--- src/rtl/mem_arb_pkg.sv ---
// Shared types and defaults for the two-cache main-memory arbiter.
package mem_arb_pkg;

  localparam int DEF_ADDR_W = 6;
  localparam int DEF_DATA_W = 128;

  typedef enum logic [1:0] {
    IDLE    = 2'd0,
    GRANT_I = 2'd1,
    GRANT_D = 2'd2
  } arb_state_t;

  typedef enum logic {
    REQ_I = 1'b0,
    REQ_D = 1'b1
  } req_id_t;

  function automatic req_id_t other_req(input req_id_t id);
    return (id == REQ_I) ? REQ_D : REQ_I;
  endfunction

endpackage

--- src/rtl/mem_arbiter_rr_pick2.sv ---
// Two-way round-robin chooser: a lone requester wins, a tie goes to whoever did not win last.
module rr_pick2
  import mem_arb_pkg::*;
(
  input  logic [1:0] req,
  input  req_id_t    last,
  output req_id_t    winner
);

  always_comb begin
    winner = last;
    unique case (req)
      2'b01:   winner = REQ_I;
      2'b10:   winner = REQ_D;
      2'b11:   winner = other_req(last);
      default: winner = last;
    endcase
  end

endmodule

--- src/rtl/mem_arbiter.sv ---
// Serialises I-cache and D-cache block traffic onto one main-memory port.
// Grants run to completion; ties alternate between the two caches.
module mem_arbiter
  import mem_arb_pkg::*;
#(
  parameter int ADDR_W = DEF_ADDR_W,
  parameter int DATA_W = DEF_DATA_W
) (
  input  logic              clk,
  input  logic              reset,
  input  logic              i_read,
  input  logic [ADDR_W-1:0] i_address,
  output logic [DATA_W-1:0] i_readdata,
  output logic              i_busywait,
  input  logic              d_read,
  input  logic              d_write,
  input  logic [ADDR_W-1:0] d_address,
  input  logic [DATA_W-1:0] d_writedata,
  output logic [DATA_W-1:0] d_readdata,
  output logic              d_busywait,
  output logic              mem_read,
  output logic              mem_write,
  output logic [ADDR_W-1:0] mem_address,
  output logic [DATA_W-1:0] mem_writedata,
  input  logic [DATA_W-1:0] mem_readdata,
  input  logic              mem_busywait
);

  arb_state_t        r_state;
  req_id_t           r_last;
  logic              r_first;
  logic              r_mem_read;
  logic              r_mem_write;
  logic [ADDR_W-1:0] r_mem_address;
  logic [DATA_W-1:0] r_mem_writedata;

  logic    w_i_req;
  logic    w_d_req;
  logic    w_done;
  req_id_t w_winner;

  assign w_i_req = i_read;
  assign w_d_req = d_read | d_write;

  rr_pick2 u_pick (
    .req    ({w_d_req, w_i_req}),
    .last   (r_last),
    .winner (w_winner)
  );

  // Completion cycle: past the grant's first cycle with memory ready; reset cancels it.
  assign w_done = reset && !r_first && !mem_busywait;

  assign i_busywait = w_i_req && !(w_done && (r_state == GRANT_I));
  assign d_busywait = w_d_req && !(w_done && (r_state == GRANT_D));

  assign i_readdata = mem_readdata;
  assign d_readdata = mem_readdata;

  assign mem_read      = r_mem_read;
  assign mem_write     = r_mem_write;
  assign mem_address   = r_mem_address;
  assign mem_writedata = r_mem_writedata;

  always_ff @(posedge clk) begin
    if (!reset) begin
      r_state         <= IDLE;
      r_last          <= REQ_I;
      r_first         <= 1'b0;
      r_mem_read      <= 1'b0;
      r_mem_write     <= 1'b0;
      r_mem_address   <= '0;
      r_mem_writedata <= '0;
    end else begin
      unique case (r_state)
        IDLE: begin
          if (w_i_req || w_d_req) begin
            r_last  <= w_winner;
            r_first <= 1'b1;
            if (w_winner == REQ_D) begin
              r_state         <= GRANT_D;
              r_mem_address   <= d_address;
              r_mem_writedata <= d_writedata;
              // A write-back takes priority over a simultaneous read request.
              r_mem_write     <= d_write;
              r_mem_read      <= d_read & ~d_write;
            end else begin
              r_state         <= GRANT_I;
              r_mem_address   <= i_address;
              r_mem_writedata <= '0;
              r_mem_write     <= 1'b0;
              r_mem_read      <= 1'b1;
            end
          end
        end
        GRANT_I, GRANT_D: begin
          if (r_first) begin
            r_first <= 1'b0;
          end else if (!mem_busywait) begin
            r_state     <= IDLE;
            r_mem_read  <= 1'b0;
            r_mem_write <= 1'b0;
          end
        end
        default: begin
          r_state     <= IDLE;
          r_first     <= 1'b0;
          r_mem_read  <= 1'b0;
          r_mem_write <= 1'b0;
        end
      endcase
    end
  end

endmodule

--- config.mk ---
export PLATFORM = asap7
export DESIGN_NAME = mem_arbiter
export DESIGN_NICKNAME = d
export VERILOG_FILES = /design/src/rtl/mem_arb_pkg.sv /design/src/rtl/mem_arbiter_rr_pick2.sv /design/src/rtl/mem_arbiter.sv
export SDC_FILE = /design/constraint.sdc
export NUM_CORES = 1
export LEC_CHECK = 0
export BUFFER_PORTS_ARGS = -buffer_cell BUFx2_ASAP7_75t_R
export CAP_MARGIN = 20
export CELL_PAD_IN_SITES_DETAIL_PLACEMENT = 2
export CELL_PAD_IN_SITES_GLOBAL_PLACEMENT = 2
export CORE_MARGIN = 2
export CORE_UTILIZATION = 24
export CORNER = TC
export CTS_CLUSTER_SIZE = 28
export DETAILED_ROUTE_END_ITERATION = 7
export HOLD_SLACK_MARGIN = 10.0
export PLACE_DENSITY_LB_ADDON = 0.08
export SYNTH_ARGS = -nofsm -noshare
export SYNTH_HDL_FRONTEND = slang
export SYNTH_SLANG_ARGS = --single-unit
export TNS_END_PERCENT = 100
--- constraint.sdc ---
# times in ps, capacitances in fF
create_clock -name clk -period 370 [get_ports clk]
set_input_delay 37 -clock clk [delete_from_list [all_inputs] [get_ports clk]]
set_output_delay 37 -clock clk [all_outputs]
set_load 5 [all_outputs]
==> summary.txt, run 1 <==
Clock network
  – CTS tree: built
  – Clock buffer count from CTS: 17
  – Clock Pin Slew Worst Setup and Hold Paths: 15 ps
  – Postcts setup bufs: 0
  – Hold-fix buffer count after cts: 216
  – Skew-Pair Late Insertion Delay: 88 ps
  – Root Driver: BUFx4
  – Bufs on Longest Clock Path: 2
  – Post-cts sizing count: 0
  – H-tree Lvls: 4
  – Sink Count: 140

Drt
  – DRC violations left: 0
  – Initial DRC Count: 79
  – Routed Antenna Nets: 0
  – Drt wl/cell: 2.73 um
  – DRT M2 WL: 1.27 mm
  – Vias per cell: 6.13
  – M4 wire len: 543 um
  – Vias: 8451
  – DR WL M3: 1.31 mm
  – TritonRoute pass-1 iters: 4
  – Routed WL: 3.76 mm

Timing
  – Worst Clk Skew: 4.07 ps
  – Final setup fails: 0
  – Setup_tns: 0 ps
  – Slew @ Worst Pin: 199 ps
  – RSZ-0062 raised after global routing: false
  – Period utilisation layout: 81.8%
  – Slew margin rel.: 37.8%
  – Fin. max-slew vios: 0
  – Final hold vios: 0
  – Maximum clock rate: 3300 MHz
  – Final min period: 303 ps

Yosys
  – Mapped Cells: 902
  – Synthesized area per cell: 0.117 um^2
  – Syn_nets: 1176
  – Sequential fraction of the synthesis area: 38.7%
  – Largest area contributor in the netlist: DFFHQNx1
  – Distinct cells, synth: 21
  – Synth top area share: 38.7%
  – Synth Register Bits: 140
  – YS warnings: 1
  – Synth area leaders: DFFHQNx1, BUFx2, AO22x1
  – Syn Std Cell Area: 106 um^2

Global route
  – Overflow left after global routing: 0
  – Largest net degree at the start of global routing: 89
  – Gr usage total: 7.06%
  – Vias in the first global route: 8108
  – First-pass GRT wire length: 5.19 mm

Cells and area
  – Non-Filler Instances: 1379
  – Nets: 1490
  – Antenna diodes: 0
  – Area grow syn2layout: 27.2%
  – Fillers: 2579
  – Multi-input logic area: 34.2 um^2
  – Fraction of layout cells with a size suffix above 1: 64.0%
  – Sequential Area: 40.8 um^2

Floorplan
  – Floorplan row count: 77
  – Chip width: 25.0 um
  – CORE AREA: 434 um^2
  – Initial core utilization: 24.3%
  – Die Area: 623 um^2
  – I/O pins: 668
  – Die Y-Extent: 25.0 um

Run status
  – Status: finished clean

Power
  – P_sw: 422 uW
  – Lkg Pwr: 0.117 uW
  – Combinational share of power: 31.8%
  – Sequential share of power: 38.7%
  – PD cells: 10400 mW/mm^2
  – Worst vdd ir: 4.43 mV
  – Net Sw Frac: 30.3%
  – Clock network power share: 29.6%
  – Pint: 969 uW

Placement
  – RePlAce Congestion: 0.527
  – Hpwl dp: 2.73 mm
  – # placed instances: 1044
  – PortBufs: 283

Setup path
  – CP top delay family: simple AND/OR/NAND/NOR gates
  – Worst Setup Start Kind: register
  – Worst path max stage delay: 66 ps
  – Critical Path Slowest Stage Cell: DFFHQNx1
  – Critical path buffers and inverters: 1
  – CP max FO: 4
  – WP data arrival: 266 ps
  – CP required: 333 ps
  – Crit. End Element: primary output
  – Worst-path cell chain: NAND2x1 > OR4x1 > AND2x2 > BUFx2
  – Crit path kind: reg -> out

Min path
  – Hold Path Class: in -> reg

Flow run
  – MaxCap Viol Count: 0
==> sequential cells by signal (all words and copies together) (netlist names) <==
register and flops:
mem_address 6, mem_read 1, mem_write 1, mem_writedata 128, r_first 1, r_last 1, r_state 2
==> cell type report <==
| class | instances | share of cell area [%] |
|---|---|---|
| flip-flops and latches | 140 | 30.4 |
| well taps | 154 | 3.35 |
| multi-input cells | 316 | 25.5 |
| repair buffers | 597 | 32.7 |
| inverters | 144 | 4.69 |
| clock inverters | 1 | 0.0543 |
| clock buffers | 27 | 3.31 |
==> cell usage after synthesis <==
master / count
BUFx6f: 20
NAND2x1: 3
OR4x1: 2
AO221x1: 6
AOI22x1: 1
AND3x1: 9
AND2x2: 138
BUFx12f: 3
AO21x1: 7
DFFHQNx1: 140
OA211x2: 11
INVx1: 144
NAND2x2: 1
BUFx4f: 3
OR3x2: 1
OA21x2: 6
AND2x4: 1
AO22x1: 128
BUFx2: 276
OR2x2: 1
NOR2x1: 1
==> final timing paths <==
path	startpoint	end	slack, ps	cells after the start
setup reg to reg	r_state[1]	mem_writedata[77]	73	7
setup / recovery	r_first	d_busywait	67	4
hold reg to reg	mem_writedata[46]	mem_writedata[46]	80	3
hold / removal	reset	r_state[1]	18	3
==> worst min-delay path, cell delays in order <==
cell and delay [ps]:
BUFx2 15, BUFx3 30, OA21x2 29
==> power groups by stage <==
stage	Sequential [uW]	Clock [uW]	Combinational, uW
after floorplan	549	0	437
after global placement	551	0	389
after detailed placement	552	0	388
after CTS	538	426	430
after global routing	539	443	470
final	538	411	442
==> metrics by stage <==
step / hold slack, ps / total power [uW] / util, % / setup WS [ps] / instance area (um^2)
after CTS: -19.8 / 1390 / 29.4 / 56.3 / 128
after detailed placement: 74.1 / 939 / 24.7 / 82.4 / 107
after global placement: 74.1 / 940 / 24.7 / 86.1 / 107
final: 18.5 / 1390 / 30.9 / 67.2 / 134
after floorplan: 59.8 / 985 / - / 143 / 106
after global routing: 9.78 / 1450 / 30.9 / 44.7 / 134
==> cells in the final DEF, fill, tap and decap left out, drive strengths merged <==
master / synthesis / final
AND2: 139 / 139
AND3: 9 / 9
AO21: 7 / 7
AO22: 128 / 128
AO221: 6 / 6
AOI22: 1 / 1
BUF: 302 / 624
DFFHQN: 140 / 140
INV: 144 / 145
NAND2: 4 / 4
NOR2: 1 / 1
OA21: 6 / 6
OA211: 11 / 11
OR2: 1 / 1
OR3: 1 / 1
OR4: 2 / 2
==> kinds of logic (layout without fill, tap and decap cells) <==
family          after synthesis  in the layout  share of synthesized area (%)
compound gates              159            159                           19.3
buf+inv                     446            769                           28.9
flops                       140            140                           38.7
simple gates                157            157                           13.2
==> per-layer routing <==
metal / up-vias / track usage (%) / part of all wire (%)
M7: - / 0.0451 / 0.11
M6: 20 / 2.60 / 3.9
M5: 205 / 5.50 / 13
M4: 430 / 5.81 / 14
M3: 451 / 10.5 / 35
M2: 4125 / 12.5 / 34
M1: 3220 / - / -
Power figures use the tool's default switching activity.
==> run 2, diff against run 1 <==
ABC_AREA = 1   (was default)
CORE_UTILIZATION = 23   (was 24)
clock period = 310 ps   (was 370 ps; I/O delays follow)
==> run 2 against run 1 <==
Net effect: the run now ends with negative setup slack unresolved; synthesized cell count is 16% higher; wire length is 0.29% higher; combinational power rose by 120%; cell count grew 21%.
==> summary.txt, run 2 <==
Yosys
  – Sequential fraction of the synthesis area: 35.5% (-3.1 points)
  – Ys async rst share: 0% (unchanged)
  – YS warnings: 1 (unchanged)
  – Synth top area share: 35.5% (-3.1 points)
  – Predominant post-synthesis flop cell: DFFHQNx1
  – Synth Register Bits: 140 (unchanged)
  – Distinct cells, synth: 17 (-19%)
  – Syn_nets: 1320 (+12%)
  – Synthesized area per cell: 0.110 um^2 (-6.1%)
  – Mapped Cells: 1046 (+16%)
  – Synth top cells by count: BUFx2, NAND2x1, INVx1
  – Most frequent cell after synthesis: BUFx2
  – Largest area contributor in the netlist: DFFHQNx1
  – Synth area leaders: DFFHQNx1, NAND2x1, BUFx2
  – Syn Std Cell Area: 115 um^2 (+8.9%)

Drt
  – DRC violations left: 0 (unchanged)
  – Vias per cell: 5.57 (-9.0%)
  – Initial DRC Count: 48 (-39%)
  – TritonRoute pass-1 iters: 3 (-1)
  – Drt wl/cell: 2.26 um (-17%)
  – Routed Antenna Nets: 0 (unchanged)
  – Vias: 9304 (+10%)
  – Routed WL: 3.78 mm (+0.29%)

Clock network
  – Bufs on Longest Clock Path: 2 (unchanged)
  – Skew-Pair Late Insertion Delay: 81 ps (-6 ps)
  – Root Driver: BUFx8
  – Sink Count: 140 (unchanged)
  – H-tree Lvls: 4 (unchanged)
  – CTS tree: built
  – Clock buffer count from CTS: 17 (unchanged)
  – Clock Pin Slew Worst Setup and Hold Paths: 12 ps (-2 ps)

Setup path
  – CP max FO: 56 (+52)
  – Critical Path Slowest Stage Cell: DFFHQNx1
  – Worst-path cell chain: INVx2 > NAND2x2 > NAND2x2 > AND2x2 > BUFx24 > NAND2x1 > AOI21x1 > BUFx2
  – Most frequent CP cell: NAND2x2
  – Crit. End Element: register
  – CP required: 384 ps (+51 ps)
  – Worst Setup Start Kind: register
  – Worst path max stage delay: 64 ps (-2 ps)
  – Crit path kind: reg -> reg
  – WP data arrival: 398 ps (+132 ps)

Cells and area
  – Nets: 1766 (+19%)
  – Max reg flops: 128 (unchanged)
  – Commonest non-fill, non-tap cell in the layout: BUFx2
  – Post-route cell area: 158 um^2 (+18%)
  – Fraction of layout cells with a size suffix above 1: 51.2% (-13 points)
  – Antenna diodes: 0 (unchanged)
  – Area grow syn2layout: 38.0%
  – Non-Filler Instances: 1669 (+21%)
  – Most frequent cells in the layout: BUFx2, NAND2x1, INVx1

Run status
  – Failing checks: negative setup slack
  – Status: finished with violations

Floorplan
  – Initial core utilization: 23.3% (-0.97 points)
  – CORE AREA: 493 um^2 (+13%)
  – Die Area: 694 um^2 (+11%)
  – Die Y-Extent: 26.3 um (+5.5%)
  – Chip width: 26.3 um (+5.5%)
  – I/O pins: 668 (unchanged)
  – Floorplan row count: 82 (+6.5%)

Power
  – PD cells: 15100 mW/mm^2 (+46%)
  – Final Total Pwr: 2390 uW (+72%)
  – Worst vdd ir: 3.89 mV (-12%)
  – Lkg Pwr: 0.144 uW (+23%)

Min path
  – Hold Path Class: in -> reg

Placement
  – Hpwl dp: 2.74 mm (+0.41%)
  – RePlAce Congestion: 0.524 (-0.59%)
  – DP Worst Slack: 24.3 ps (-58.0 ps)
  – Placed inst area: 120 um^2 (+12%)
  – # placed instances: 1214 (+16%)
  – PortBufs: 283 (unchanged)

Global route
  – Overflow left after global routing: 0 (unchanged)
  – First-pass GRT wire length: 5.30 mm (+2.2%)
  – Vias in the first global route: 8889 (+9.6%)
  – Largest net degree at the start of global routing: 57 (-36%)
  – Gr usage total: 6.37% (-0.69 points)

Timing
  – Maximum clock rate: 3080 MHz
  – Slew @ Worst Pin: 148 ps (-50.9 ps)
  – Hold Slack: 15.7 ps (-2.80 ps)
  – Final hold vios: 0 (unchanged)
  – RSZ-0062 raised after global routing: true
  – Period utilisation layout: 105%
  – Fin worst setup slack: -14.4 ps (-81.6 ps)
  – Worst Clk Skew: 5.80 ps (+1.73 ps)
  – Final min period: 324 ps
  – Slew margin rel.: 53.7% (+16 points)
  – Final setup fails: 22 (+22)
  – Fin. max-slew vios: 0 (unchanged)

Flow run
  – MaxCap Viol Count: 0 (unchanged)
run 2: changes by cell type after synthesis, moves of 8 or more:
| cell | change |
|---|---|
| NAND2x1 | +263 |
| BUFx2 | +8 |
| AOI21x1 | +153 |
| BUFx6f | -10 |
| OA211x2 | -11 |
| OAI21x1 | +9 |
| AND3x1 | -9 |
| AND2x2 | -135 |
| INVx1 | +12 |
| AO22x1 | -128 |
run 2: stage by stage:
step	setup TNS, ps	utilization (%)
floorplan	0	-
global placement	0	24.4
detailed placement	0	24.4
CTS	0	29.6
global route	-937	32.2
finish	-166	32.2
run 2: critical path: cells and delay by family (launching register included):
family          cells  cell delay [ps]
simple gates        4              117
buf+inv             3               76
flops               1               64
compound gates      1               13
run 2: area by class of cell:
type                            instances  area (um^2)
Clock buffer                           29         6.88
Clock inverter                          3        0.219
Fill cell                            3065          334
Inverter                              159         7.09
Multi-Input combinational cell        447         44.2
Sequential cell                       140         40.8
Tap cell                              164         4.78
Timing Repair Buffer                  727         54.5
run 2: final timing paths:
kind	start	end	slack, ps	cells past startpoint
max	r_last	mem_writedata[38]	-14	8
min	reset	r_first	16	4
max reg2reg	r_last	mem_writedata[38]	-14	8
min reg2reg	mem_writedata[59]	mem_writedata[59]	70	3
run 2: routing by layer:
metal  GRT usage (%)  wire length [um]
M7            0.0639                 3
M6              1.53                92
M5              3.75               348
M2              11.6              1340
M4              5.13               485
M3              10.5              1510
run 2: cells by family (layout without fill, tap and decap cells):
logic type      count (synthesis)  count (layout)  synth area share [%]
compound gates                164             164                  16.6
buf+inv                       459             918                  26.0
flops                         140             140                  35.5
simple gates                  283             283                  21.8
run 2: repair_timing:
item                                   in CTS  in global routing
hold buffers                              250                167
setup endpoints to repair                   0                 62
resized for setup                           0                  4
setup buffers                               0                  6
endpoints found under the hold margin     140                 57
run 2: where the power goes:
group / leakage, uW / switching, uW / internal (uW)
Sequential: 0.0313 / 24.2 / 682
Clock: 0.0107 / 251 / 457
Combinational: 0.102 / 599 / 380
==> run 3, diff against run 2 <==
SYNTH_HIERARCHICAL = 1   (was default)
SYNTH_MINIMUM_KEEP_SIZE = 0   (was default)
==> run 3 against run 2 <==
Net effect: the run now ends clean; critical path depth unchanged; total power shrank 8.9%; flip-flop and latch count unchanged; clock power decreased by 4.1%; synthesized cell count increased by 12%; sequential power down 4.5%; global-route usage rose by 0.29 points; combinational power fell by 15%; maximum frequency up 6.9%; wire length up 10%; largest power group unchanged.
==> summary.txt, run 3 <==
Run status
  – Status: finished clean

Yosys
  – Synthesized area per cell: 0.107 um^2 (-2.4%)
  – Synth top area share: 32.4% (-3.1 points)
  – Synth area leaders: DFFHQNx1, NAND2x1, BUFx2
  – Synth Register Bits: 140 (unchanged)
  – Sequential fraction of the synthesis area: 32.4% (-3.1 points)
  – YS warnings: 33 (+32)
  – Mapped Cells: 1176 (+12%)
  – Most frequent cell after synthesis: BUFx2
  – Synth top cells by count: BUFx2, NAND2x1, INVx1
  – Predominant post-synthesis flop cell: DFFHQNx1
  – Ys async rst share: 0% (unchanged)
  – Syn_nets: 1450 (+9.8%)
  – Largest area contributor in the netlist: DFFHQNx1
  – Distinct cells, synth: 21 (+4)
  – Syn Std Cell Area: 126 um^2 (+9.7%)

Setup path
  – Worst Setup Start Kind: register
  – CP top delay family: simple AND/OR/NAND/NOR gates
  – Worst path max stage delay: 59 ps (-6 ps)
  – Worst-path cell chain: INVx2 > AND2x4 > NOR2x2 > BUFx10 > AND2x2 > NAND2x1 > AOI21x1 > BUFx2
  – Crit path kind: reg -> reg
  – Critical Path Slowest Stage Cell: AND2x2
  – CP required: 383 ps (about the same)
  – Crit. End Element: register
  – WP data arrival: 377 ps (-21 ps)
  – CP max FO: 69 (+23%)
  – Critical path buffers and inverters: 3 (unchanged)

Drt
  – TritonRoute pass-1 iters: 3 (unchanged)
  – Drt wl/cell: 2.48 um (+9.6%)
  – DRC violations left: 0 (unchanged)
  – Vias: 9576 (+2.9%)
  – Vias per cell: 5.72 (+2.6%)
  – Routed Antenna Nets: 0 (unchanged)
  – Routed WL: 4.15 mm (+10%)
  – Initial DRC Count: 83 (+73%)

Timing
  – Fin. max-slew vios: 0 (unchanged)
  – Slew margin rel.: 37.2% (-17 points)
  – Final hold vios: 0 (unchanged)
  – Worst Clk Skew: 4.84 ps (-0.961 ps)
  – Period utilisation layout: 97.9% (-6.7 points)
  – Slew @ Worst Pin: 201 ps (+52.9 ps)
  – Final min period: 303 ps (-20.9 ps)
  – Final setup fails: 0 (-100%)
  – Maximum clock rate: 3290 MHz (+6.9%)

Global route
  – Gr usage total: 6.67% (+0.29 points)
  – Overflow left after global routing: 0 (unchanged)
  – Vias in the first global route: 9985 (+12%)
  – First-pass GRT wire length: 6.07 mm (+15%)
  – Largest net degree at the start of global routing: 88 (+54%)

Floorplan
  – Initial core utilization: 23.3% (-0.052 points)
  – I/O pins: 668 (unchanged)
  – Die Area: 751 um^2 (+8.2%)
  – CORE AREA: 542 um^2 (+10%)
  – Die Y-Extent: 27.4 um (+4.0%)
  – Chip width: 27.4 um (+4.0%)
  – Floorplan row count: 86 (+4.9%)

Cells and area
  – Area grow syn2layout: 27.7%
  – Max reg flops: 128 (unchanged)
  – Antenna diodes: 0 (unchanged)
  – Most frequent cells in the layout: BUFx2, NAND2x1, INVx1
  – Commonest non-fill, non-tap cell in the layout: BUFx2
  – Fillers: 3287 (+7.2%)
  – Nets: 1767 (+0.057%)
  – Fin util: 29.7% (-2.5 points)
  – Fraction of layout cells with a size suffix above 1: 52.5% (+1.3 points)

Clock network
  – Clock buffer count from CTS: 17 (unchanged)
  – Root Driver: BUFx8
  – Bufs on Longest Clock Path: 2 (unchanged)
  – CTS tree: built
  – Skew-Pair Late Insertion Delay: 80 ps (about the same)
  – Sink Count: 140 (unchanged)
  – H-tree Lvls: 4 (unchanged)
  – Clock Pin Slew Worst Setup and Hold Paths: 12 ps (about the same)

Placement
  – PortBufs: 283 (unchanged)
  – RePlAce Congestion: 0.526 (+0.40%)
  – Hpwl dp: 2.97 mm (+8.3%)

Flow run
  – MaxCap Viol Count: 0 (unchanged)

Power
  – Worst vdd ir: 3.87 mV (-0.49%)
  – Final Total Pwr: 2180 uW (-8.9%)
  – Lkg Pwr: 0.142 uW (-1.2%)
  – PD cells: 13500 mW/mm^2 (-10%)

Min path
  – Hold Path Class: in -> reg
-- run 3: metal layers --
| metal | up-vias | wire length, um | track usage [%] |
|---|---|---|---|
| M5 | 193 | 288 | 2.83 |
| M4 | 351 | 660 | 6.21 |
| M6 | 8 | 100 | 1.54 |
| M7 | - | 0 | 0 |
| M2 | 4710 | 1580 | 12.9 |
| M1 | 3864 | - | - |
| M3 | 450 | 1520 | 10.6 |
-- run 3: final timing paths --
kind | start | end | slack, ps | cells after the start
setup / recovery | r_last | mem_writedata[99] | 7 | 8
hold / removal | d_writedata[66] | mem_writedata[66] | 14 | 5
setup reg to reg | r_last | mem_writedata[99] | 7 | 8
hold reg to reg | mem_address[2] | mem_address[2] | 53 | 1
-- run 3: cell type report --
| type | instances | area, um^2 | area share (%) |
|---|---|---|---|
| Sequential cell | 140 | 40.9 | 25.4 |
| Timing Repair Buffer | 614 | 46.7 | 29.0 |
| Tap cell | 172 | 5.02 | 3.12 |
| Multi-Input combinational cell | 567 | 54.9 | 34.1 |
| Clock buffer | 28 | 6.63 | 4.12 |
| Inverter | 153 | 6.87 | 4.27 |
-- run 3: what timing repair did --
action,CTS,global route
endpoints found under the setup margin,0,37
gates resized for setup,0,9
endpoints found under the hold margin,139,17
setup buffers,0,10
hold buffers,275,27
-- run 3: stage by stage --
| stage | cell area (um^2) | worst slack, ps | hold WS [ps] | setup TNS, ps | std cells |
|---|---|---|---|---|---|
| 2_1_floorplan | 126 | 66.5 | 51.4 | 0 | 1176 |
| 3_3_place_gp | 131 | 42.6 | 53.0 | 0 | 1337 |
| 3_5_place_dp | 131 | 42.5 | 53.3 | 0 | 1337 |
| 4_1_cts | 158 | 23.4 | -8.91 | 0 | 1640 |
| 5_1_grt | 161 | -12.0 | 10.3 | -59.4 | 1674 |
| 6_report | 161 | 6.50 | 14.2 | 0 | 1674 |
-- run 3: where the power goes --
part	leakage, uW	switching [uW]	internal [uW]
Clock	0.0101	241	437
Sequential	0.0315	21.8	652
Combinational	0.100	508	320
Total	0.142	771	1410
-- run 3: tightest hold or removal path, stage by stage --
cell and delay (ps):
BUFx2 15, BUFx2 19, AND2x2 19, NAND2x1 12, AOI21x1 9
-- run 3: cells by family (layout without fill, tap and decap cells) --
logic type	after synthesis	in the layout	synth area share [%]
AOI/OAI and AO/OA	156	156	14.4
buffers and inverters	469	795	24.3
DFF	140	140	32.4
and+or+nand+nor	411	411	28.8
